**src/rtl/carry_lookahead_adder.sv**
```systemverilog
// Registered N-bit two-level carry-lookahead adder (S = A + B + Cin, one cycle latency).
// Define CLA_OVERFLOW_EN to add the registered signed-overflow output V.
module carry_lookahead_adder #(
  parameter int unsigned N     = 4,
  parameter int unsigned GROUP = 4
) (
  input  logic         clk,
  input  logic         rst_n,
  input  logic         in_valid,
  input  logic [N-1:0] A,
  input  logic [N-1:0] B,
  input  logic         Cin,
  output logic         out_valid,
  output logic [N-1:0] S,
  output logic         Cout
`ifdef CLA_OVERFLOW_EN
  ,
  output logic         V
`endif
);

  localparam int unsigned NG = (N + GROUP - 1) / GROUP;
  localparam int unsigned W  = NG * GROUP;

  logic [N-1:0]  w_g;
  logic [N-1:0]  w_p;
  logic [W-1:0]  w_gx;
  logic [W-1:0]  w_px;
  logic [NG-1:0] w_gg;
  logic [NG-1:0] w_gp;
  logic [NG:0]   w_gc;
  logic [W:0]    w_cx;
  logic [N-1:0]  w_s;

  logic          r_valid;
  logic [N-1:0]  r_s;
  logic          r_cout;

  assign w_g = A & B;
  assign w_p = A ^ B;

  // Pad a partial last group with transparent bits (g=0, p=1) so carries pass through unchanged.
  always_comb begin : pad_gp
    w_gx          = '0;
    w_px          = '1;
    w_gx[N-1:0]   = w_g;
    w_px[N-1:0]   = w_p;
  end

  always_comb begin : group_gen_prop
    logic t;
    t    = 1'b0;
    w_gg = '0;
    w_gp = '1;
    for (int unsigned gi = 0; gi < NG; gi++) begin
      for (int unsigned k = 0; k < GROUP; k++) begin
        t = w_gx[gi*GROUP + k];
        for (int unsigned m = k + 1; m < GROUP; m++) begin
          t = t & w_px[gi*GROUP + m];
        end
        w_gg[gi] = w_gg[gi] | t;
        w_gp[gi] = w_gp[gi] & w_px[gi*GROUP + k];
      end
    end
  end

  // Second level: every group carry-in in fully expanded form from GG/GP and Cin.
  always_comb begin : group_carry
    logic t;
    logic acc;
    t    = 1'b0;
    acc  = 1'b0;
    w_gc = '0;
    w_gc[0] = Cin;
    for (int unsigned gi = 0; gi < NG; gi++) begin
      acc = Cin;
      for (int unsigned k = 0; k < gi + 1; k++) begin
        acc = acc & w_gp[k];
      end
      for (int unsigned k = 0; k < gi + 1; k++) begin
        t = w_gg[k];
        for (int unsigned m = k + 1; m < gi + 1; m++) begin
          t = t & w_gp[m];
        end
        acc = acc | t;
      end
      w_gc[gi+1] = acc;
    end
  end

  // First level: bit carries inside each group, expanded from that group's carry-in.
  always_comb begin : bit_carry
    logic t;
    logic acc;
    int unsigned base;
    t    = 1'b0;
    acc  = 1'b0;
    base = 0;
    w_cx = '0;
    for (int unsigned gi = 0; gi < NG; gi++) begin
      base       = gi * GROUP;
      w_cx[base] = w_gc[gi];
      for (int unsigned j = 0; j + 1 < GROUP; j++) begin
        acc = w_gc[gi];
        for (int unsigned m = 0; m < j + 1; m++) begin
          acc = acc & w_px[base + m];
        end
        for (int unsigned k = 0; k < j + 1; k++) begin
          t = w_gx[base + k];
          for (int unsigned m = k + 1; m < j + 1; m++) begin
            t = t & w_px[base + m];
          end
          acc = acc | t;
        end
        w_cx[base + j + 1] = acc;
      end
    end
    w_cx[W] = w_gc[NG];
  end

  assign w_s = w_p ^ w_cx[N-1:0];

  always_ff @(posedge clk or negedge rst_n) begin
    if (!rst_n) begin
      r_valid <= 1'b0;
      r_s     <= '0;
      r_cout  <= 1'b0;
    end else begin
      r_valid <= in_valid;
      if (in_valid) begin
        r_s    <= w_s;
        r_cout <= w_cx[N];
      end
    end
  end

  assign out_valid = r_valid;
  assign S         = r_s;
  assign Cout      = r_cout;

`ifdef CLA_OVERFLOW_EN
  logic r_v;

  always_ff @(posedge clk or negedge rst_n) begin
    if (!rst_n) begin
      r_v <= 1'b0;
    end else if (in_valid) begin
      r_v <= w_cx[N-1] ^ w_cx[N];
    end
  end

  assign V = r_v;
`endif

endmodule

```
**config.mk**
```make
export PLATFORM = asap7
export DESIGN_NAME = carry_lookahead_adder
export DESIGN_NICKNAME = d
export VERILOG_FILES = /design/src/rtl/carry_lookahead_adder.sv
export SDC_FILE = /design/constraint.sdc
export NUM_CORES = 1
export LEC_CHECK = 0
export BUFFER_PORTS_ARGS = -buffer_cell BUFx4_ASAP7_75t_R
export CORE_AREA = 1 1 5.1 5.3
export CORNER = BC
export CTS_CLUSTER_DIAMETER = 5
export DETAILED_ROUTE_END_ITERATION = 12
export DIE_AREA = 0 0 6.1 6.3
export GPL_TIMING_DRIVEN = 1
export SLEW_MARGIN = 10
export SYNTH_ARGS = -nofsm -noshare
export SYNTH_HDL_FRONTEND = slang
export SYNTH_SLANG_ARGS = --single-unit
```
**constraint.sdc**
```tcl
# times in ps, capacitances in fF
create_clock -name clk -period 170 [get_ports clk]
set_input_delay 25.5 -clock clk [delete_from_list [all_inputs] [get_ports clk]]
set_output_delay 25.5 -clock clk [all_outputs]
set_load 10 [all_outputs]
```
**asap7_excerpts/config.mk**
```make
# From asap7/config.mk (excerpt)
# The design's config.mk overrides what is set with ?=.
export DONT_USE_CELLS          = *x1p*_ASAP7* *xp*_ASAP7*
export DONT_USE_CELLS          += SDF* ICG*
export PLACE_DENSITY ?= 0.60
export MIN_ROUTING_LAYER       ?= M2
export MIN_CLK_ROUTING_LAYER   ?= M4
export MAX_ROUTING_LAYER       ?= M7
```
**asap7_excerpts/tech.lef**
```lef
# From asap7/lef/asap7_tech_1x_201209.lef (excerpt)
LAYER M1
  TYPE ROUTING ;
  DIRECTION VERTICAL ;
  PITCH 0.036 ;
  WIDTH 0.018 ;
END M1
LAYER M2
  TYPE ROUTING ;
  DIRECTION HORIZONTAL ;
  WIDTH 0.018 ;
  PITCH 0.045 0.036 ;
END M2
LAYER M3
  TYPE ROUTING ;
  DIRECTION VERTICAL ;
  PITCH 0.036 ;
  WIDTH 0.018 ;
END M3
LAYER M4
  TYPE ROUTING ;
  DIRECTION HORIZONTAL ;
  PITCH 0.048 ;
  WIDTH 0.024 ;
END M4
LAYER M5
  TYPE ROUTING ;
  DIRECTION VERTICAL ;
  PITCH 0.048 ;
  WIDTH 0.024 ;
END M5
LAYER M6
  TYPE ROUTING ;
  DIRECTION HORIZONTAL ;
  PITCH 0.064 ;
  WIDTH 0.032 ;
END M6
LAYER M7
  TYPE ROUTING ;
  DIRECTION VERTICAL ;
  PITCH 0.064 ;
  WIDTH 0.032 ;
  TYPE ROUTING ;
  DIRECTION VERTICAL ;
END M7
# From asap7/lef/asap7sc7p5t_28_R_1x_220121a.lef (excerpt)
SITE asap7sc7p5t
  CLASS CORE ;
  SIZE 0.054 BY 0.270 ;
END asap7sc7p5t
```
**asap7_excerpts/setRC.tcl**
```tcl
# From asap7/setRC.tcl (excerpt)
# kohm/um and fF/um, for estimates until the routed wires are extracted.
set_layer_rc -layer M2 -resistance 4.62311E-02 -capacitance 1.84542E-01
set_layer_rc -layer M3 -resistance 3.63251E-02 -capacitance 1.53955E-01
set_layer_rc -layer M4 -resistance 2.03083E-02 -capacitance 1.89434E-01
set_layer_rc -layer M5 -resistance 1.93005E-02 -capacitance 1.71593E-01
set_layer_rc -layer M6 -resistance 1.18619E-02 -capacitance 1.76146E-01
set_layer_rc -layer M7 -resistance 1.25311E-02 -capacitance 1.47030E-01
set_wire_rc -signal -resistance 3.23151E-02 -capacitance 1.73323E-01
set_wire_rc -clock -resistance 5.13971E-02 -capacitance 1.44549E-01
```
**asap7_excerpts/cells.lib**
```liberty
/* Excerpt of the cell library that the flow read, with its values unchanged. Cells: for some kinds
   of gate, the type with the most total area after synthesis. Some cells of the worst setup path
   after synthesis are included. Some of that path's arcs have their delay table, in full. Of an
   arc's conditions, only those that set its delay on the path are kept. Units and nominal
   conditions, the same in each file, are given once. Other cells, attributes and tables are
   omitted. */
/* asap7/lib/NLDM/asap7sc7p5t_INVBUF_RVT_FF_nldm_220122.lib.gz */
library (asap7sc7p5t_INVBUF_RVT_FF_nldm_211120) {
  delay_model : table_lookup;
  capacitive_load_unit (1,ff);
  leakage_power_unit : "1pW";
  time_unit : "1ps";
  voltage_unit : "1V";
  nom_temperature : 0;
  nom_voltage : 0.77;
  operating_conditions (PVT_0P77V_0C) {
    process : 1;
    temperature : 0;
    voltage : 0.77;
  }
  cell (INVx1_ASAP7_75t_R) {
    area : 0.04374;
    leakage_power () {
      value : 32.6162;
    }
    pin (Y) {
      direction : output;
      function : "!A";
    }
    pin (A) {
      direction : input;
      capacitance : 0.683716;
      rise_capacitance : 0.683678;
      fall_capacitance : 0.683716;
    }
  }
}
/* asap7/lib/NLDM/asap7sc7p5t_OA_RVT_FF_nldm_211120.lib.gz */
library (asap7sc7p5t_OA_RVT_FF_nldm_211120) {
  cell (OA21x2_ASAP7_75t_R) {
    area : 0.10206;
    leakage_power () {
      value : 118.393;
    }
    pin (Y) {
      direction : output;
      function : "(A1 * B) + (A2 * B)";
    }
    pin (A1) {
      direction : input;
      capacitance : 0.618357;
      rise_capacitance : 0.61012;
      fall_capacitance : 0.618357;
    }
    pin (A2) {
      direction : input;
      capacitance : 0.64849;
      rise_capacitance : 0.64849;
      fall_capacitance : 0.648421;
    }
    pin (B) {
      direction : input;
      capacitance : 0.636321;
      rise_capacitance : 0.636321;
      fall_capacitance : 0.629252;
    }
  }
}
/* asap7/lib/NLDM/asap7sc7p5t_SIMPLE_RVT_FF_nldm_211120.lib.gz */
library (asap7sc7p5t_SIMPLE_RVT_FF_nldm_250407) {
  lu_table_template (delay_template_7x7) {
    variable_1 : input_net_transition;
    variable_2 : total_output_net_capacitance;
  }
  cell (FAx1_ASAP7_75t_R) {
    area : 0.20412;
    cell_leakage_power : 145.43;
    leakage_power () {
      value : 145.43;
    }
    pin (CON) {
      direction : output;
      function : "(!A * !B) + (!A * !CI) + (!B * !CI)";
      timing () {
        related_pin : "CI";
        timing_sense : negative_unate;
        timing_type : combinational;
        when : "(!A * B)";
        cell_rise (delay_template_7x7) {
          index_1 ("5, 10, 20, 40, 80, 160, 320");
          index_2 ("0.72, 1.44, 2.88, 5.76, 11.52, 23.04, 46.08");
          values ( \
            "13.4748, 17.357, 24.9282, 39.8634, 69.5852, 128.93, 247.564", \
            "14.9002, 18.8075, 26.4331, 41.4159, 71.1427, 130.533, 249.192", \
            "17.9819, 21.8717, 29.5052, 44.5427, 74.3594, 133.754, 252.422", \
            "23.0376, 27.7676, 35.8551, 50.8996, 80.7694, 140.195, 258.893", \
            "29.8491, 36.0523, 46.5197, 63.7903, 93.7402, 153.196, 271.911", \
            "39.5308, 47.439, 60.9668, 83.2717, 119.301, 179.353, 298.026", \
            "53.6574, 63.7387, 81.1901, 110.409, 157.159, 230.078, 350.627" \
          );
        }
      }
    }
    pin (SN) {
      direction : output;
      function : "(A * B * !CI) + (A * !B * CI) + (!A * B * CI) + (!A * !B * !CI)";
    }
    pin (A) {
      direction : input;
      capacitance : 2.04328;
      rise_capacitance : 2.04328;
      fall_capacitance : 2.0414;
    }
    pin (B) {
      direction : input;
      capacitance : 2.24198;
      rise_capacitance : 2.23871;
      fall_capacitance : 2.24198;
    }
    pin (CI) {
      direction : input;
      capacitance : 1.65129;
      rise_capacitance : 1.64904;
      fall_capacitance : 1.65129;
    }
  }
  cell (NAND2x1_ASAP7_75t_R) {
    area : 0.08748;
    pin (Y) {
      direction : output;
      function : "(!A) + (!B)";
      timing () {
        related_pin : "B";
        timing_sense : negative_unate;
        timing_type : combinational;
        cell_rise (delay_template_7x7) {
          index_1 ("5, 10, 20, 40, 80, 160, 320");
          index_2 ("0.72, 1.44, 2.88, 5.76, 11.52, 23.04, 46.08");
          values ( \
            "6.22961, 8.31209, 12.2772, 19.9626, 35.14, 65.3641, 125.764", \
            "7.80387, 9.91639, 13.8902, 21.6295, 36.8554, 67.1283, 127.512", \
            "10.0462, 12.84, 17.2648, 25.0184, 40.2995, 70.6058, 131.058", \
            "13.3297, 16.99, 22.7989, 31.8865, 47.2529, 77.6117, 138.115", \
            "18.2496, 23.0692, 30.6842, 42.7136, 61.0688, 91.7357, 152.261", \
            "25.8527, 32.0535, 42.1948, 58.0262, 82.2779, 119.461, 180.477", \
            "38.1517, 46.3585, 59.5284, 80.5217, 112.785, 161.697, 236.168" \
          );
        }
      }
    }
    pin (A) {
      direction : input;
      capacitance : 1.07898;
      rise_capacitance : 1.07898;
      fall_capacitance : 1.04531;
    }
    pin (B) {
      direction : input;
      capacitance : 1.08055;
      rise_capacitance : 1.07894;
      fall_capacitance : 1.08055;
    }
  }
}
/* asap7/lib/NLDM/asap7sc7p5t_SEQ_RVT_FF_nldm_220123.lib */
library (asap7sc7p5t_SEQ_RVT_FF_nldm_220123) {
  cell (DFFASRHQNx1_ASAP7_75t_R) {
    area : 0.37908;
    leakage_power () {
      value : 190.671;
    }
    pin (QN) {
      direction : output;
      function : "IQN";
    }
    pin (CLK) {
      direction : input;
      capacitance : 0.503152;
      rise_capacitance : 0.503152;
      fall_capacitance : 0.502958;
    }
    pin (D) {
      direction : input;
      capacitance : 0.623429;
      rise_capacitance : 0.623429;
      fall_capacitance : 0.620511;
    }
    pin (RESETN) {
      direction : input;
      capacitance : 0.802909;
      rise_capacitance : 0.802909;
      fall_capacitance : 0.800303;
    }
    pin (SETN) {
      direction : input;
      capacitance : 1.16446;
      rise_capacitance : 1.16211;
      fall_capacitance : 1.16446;
    }
    ff (IQN,IQNN) {
      clear : "!SETN";
      clocked_on : "CLK";
      next_state : "!D";
      preset : "!RESETN";
    }
  }
}
```
======== The excerpt's cells in the synthesized netlist ========
instances and area
  library cell                  number  area (um^2)
  DFFASRHQNx1                   6       2.274
  FAx1                          3       0.612
  INVx1                         11      0.481
  OA21x2                        4       0.408
  NAND2x1                       4       0.350
  types not in the excerpt (6)  8       0.933
  all cells                     36      5.059

======== Slew, load and delay along the worst setup path after synthesis ========
OpenSTA, ideal clock, no wires.
start of the path
  kind .................................... input to register
  arrival at the input port ............... 25.5 ps
arcs
  library cell  timing arc  edges       input transition (ps)  load capacitance (fF)  arc delay (ps)  output arrival (ps)
  MAJx2         B->Y        fall->fall  0.0                    1.08                   18.7            44.2
  MAJx2         C->Y        fall->fall  7.9                    1.65                   20.6            64.8
  FAx1          CI->CON     fall->rise  9.3                    0.68                   14.5            79.4
  INVx1         A->Y        rise->fall  24.7                   1.65                   11.5            90.9
  FAx1          CI->SN      fall->fall  14.0                   1.08                   33.4            124.3
  NAND2x1       B->Y        fall->rise  24.1                   0.64                   10.4            134.6
  OA21x2        B->Y        rise->rise  11.6                   0.62                   16.0            150.6
end of the path
  arrival ................................. 150.6 ps
  data required time ...................... 155.2 ps
  path slack .............................. 4.6 ps

==> flow_summary.ini <==
[critical_path]
critical_path_arrival_ps = 175
ff2ff_path_depth = 2
cp_max_fo = 2
critPathCaptureType = register
r2r_start = S[1]$_DFFE_PN0P_
cp.required_ps = 182
critPathKind = input port to register
critPathLaunchType = input port
r2r_setup_slack_ps = 91
timing.rr.end = S[1]$_DFFE_PN0P_

[outcome]
status = finished, final reports clean

[die]
dieArea_um2 = 38.4
rows = 15
die_h_um = 6.30
coreArea_um2 = 16.4
ios = 18
initial_utilization_pct = 30.8
dieWidth_um = 6.10

[job]
maxCapViolations = 0

[clock_network]
clock_path_buffers = 2
clk_pin_slew_ps = 8
root_buffer = BUFx2
cts_buffers = 3
htreeDepth = 1
cts_tree = built
numClockSinks = 6
worstSkewPairLatency_ps = 26

[final_layout]
fillers = 100
syn2layout_area_growth_pct = 61.7
drive_gt1_share_pct = 46.8
final_area_um2 = 8.18
layout.nets = 79
fin_cells = 92
antenna_cells = 0

[global_route]
grt_pass1_vias = 354
grt_max_degree = 12
grt_pass1_wl_um = 121
grt_overflow = 0
grtUsageTotal_pct = 2.66

[placement]
dp_hpwl_um = 70.4
place_ws_ps = -19.8
place_congestion = 0.492
placed_area_um2 = 7.89
port_buffers = 17
placed_cells = 88

[timing]
max_freq_mhz = 6140
fin_setup_tns_ps = 0
relSlewSlack_pct = 89.1
setup_viol = 0
period_needed_ps = 163
worstMarginPinSlew_ps = 35.0
hold_viol_final = 0
finalWorstSetupSlack_ps = 7.21
finalMaxSlewViolations = 0
fin_skew_ps = 0
finalCritPeriodShare_pct = 95.8
rsz0062_at_grt = false

[pwr]
p_leak_nw = 4.14
clockPowerShare_pct = 21.6
p_comb_share_pct = 47.4
power.density_mw_per_mm2 = 23200
ir_worst_vdd_v = 0.00378
sw_frac_of_total_pct = 37.7
switchingPower_mw = 0.0715
seqPwrFrac_pct = 31.0
finalPower_mw = 0.189
internal_power_mw = 0.118

[synthesis]
syn_area_um2 = 5.06
synth-seq-area-share_pct = 45.0
yosys_warnings = 1
syn_inst = 36
synth-seq-cells = 6
avgSynthCellArea_um2 = 0.141
yosysUniqueCellTypes = 11

[detailed_routing]
vias_per_cell = 3.66
drt_iter0_markers = 10
drc = 0
dr.pass1.iters = 2
ant_nets = 0
via_count = 337
wl_per_cell_um = 0.793
drt-total-wl_um = 73

[hold_path]
min_path_type = input port to asynchronous set/reset pin
## cell families after synthesis
group,after synthesis,synth area share [%]
compound gates,5,10.1
xor+xnor,2,6.92
fa+ha+maj,5,17.3
buf+inv,12,11.2
flops,6,45.0
other cells,1,0.865
simple gates,5,8.65
## routing by layer
layer / track usage [%] / up-vias / wire length (µm)
M7: 0 / - / 0
M6: 0 / 0 / 0
M5: 3.48 / 0 / 7
M4: 2.06 / 8 / 14
M3: 4.07 / 24 / 29
M2: 3.95 / 165 / 21
M1: - / 140 / -
## sequential cells by signal (all words and copies together) (netlist names)
register,cells
Cout,1
S,4
out_valid,1
## power by group through the flow
stage               clock (mW)  combinational [mW]  sequential [mW]
detailed placement           0              0.0900           0.0596
CTS                     0.0416              0.0907           0.0588
global route            0.0428              0.0927           0.0591
finish                  0.0409              0.0897           0.0588
floorplan                    0              0.0618           0.0593
global placement             0              0.0899           0.0595
## stage by stage
step / hold WS [ps] / util, %
after floorplan: 8.60 / -
after global placement: 27.2 / 48.1
after detailed placement: 27.4 / 48.1
after CTS: 8.40 / 49.9
after global routing: 7.90 / 49.9
final: 8.58 / 49.9
## worst max path at each step
stage          from          endpoint  cells past startpoint
6_report       B[0]  S[3]$_DFFE_PN0P_                      8
5_1_grt        B[0]  S[3]$_DFFE_PN0P_                      8
4_1_cts        B[0]  S[3]$_DFFE_PN0P_                      8
3_5_place_dp   B[0]  S[3]$_DFFE_PN0P_                      8
3_3_place_gp   B[0]  S[3]$_DFFE_PN0P_                      8
2_1_floorplan  B[0]  S[3]$_DFFE_PN0P_                      7
## cells in the final DEF, fill, tap and decap left out
| cell type | n |
|---|---|
| BUFx4 | 17 |
| INVx1 | 11 |
| DFFASRHQNx1 | 6 |
| TIEHIx1 | 6 |
| NAND2x1 | 4 |
| OA21x2 | 4 |
| BUFx2 | 4 |
| FAx1 | 3 |
| MAJx2 | 2 |
| XNOR2x1 | 2 |
| NOR2x1 | 1 |
| AO21x2 | 1 |
| BUFx3 | 1 |
## synth_stat cells
library cell | n | share of area (%)
NAND2x1 | 4 | 6.9
DFFASRHQNx1 | 6 | 45
BUFx3 | 1 | 1.7
XNOR2x1 | 2 | 6.9
MAJx2 | 2 | 5.2
AO21x2 | 1 | 2.0
TIEHIx1 | 1 | 0.86
FAx1 | 3 | 12
NOR2x1 | 1 | 1.7
INVx1 | 11 | 9.5
OA21x2 | 4 | 8.1
## what timing repair did
action,in CTS,in global routing
hold buffers,1,0
hold endpoints to repair,6,0
gates resized for setup,0,0
setup buffers,0,0
## worst max-delay path, stage by stage
cell and delay [ps]:
BUFx4 17, MAJx2 21, MAJx2 21, FAx1 15, INVx1 12, FAx1 36, NAND2x1 11, OA21x2 16
## cell type report
class	count	area [µm²]	area share [%]
multi-input combinational	17	2.17	26.6
inverter	11	0.481	5.88
timing repair buffer	19	1.90	23.2
clock buffer	3	0.219	2.67
tie	6	0.262	3.21
sequential	6	2.27	27.8
tap	30	0.875	10.7
No activity file was read; power rests on OpenSTA's default activity.
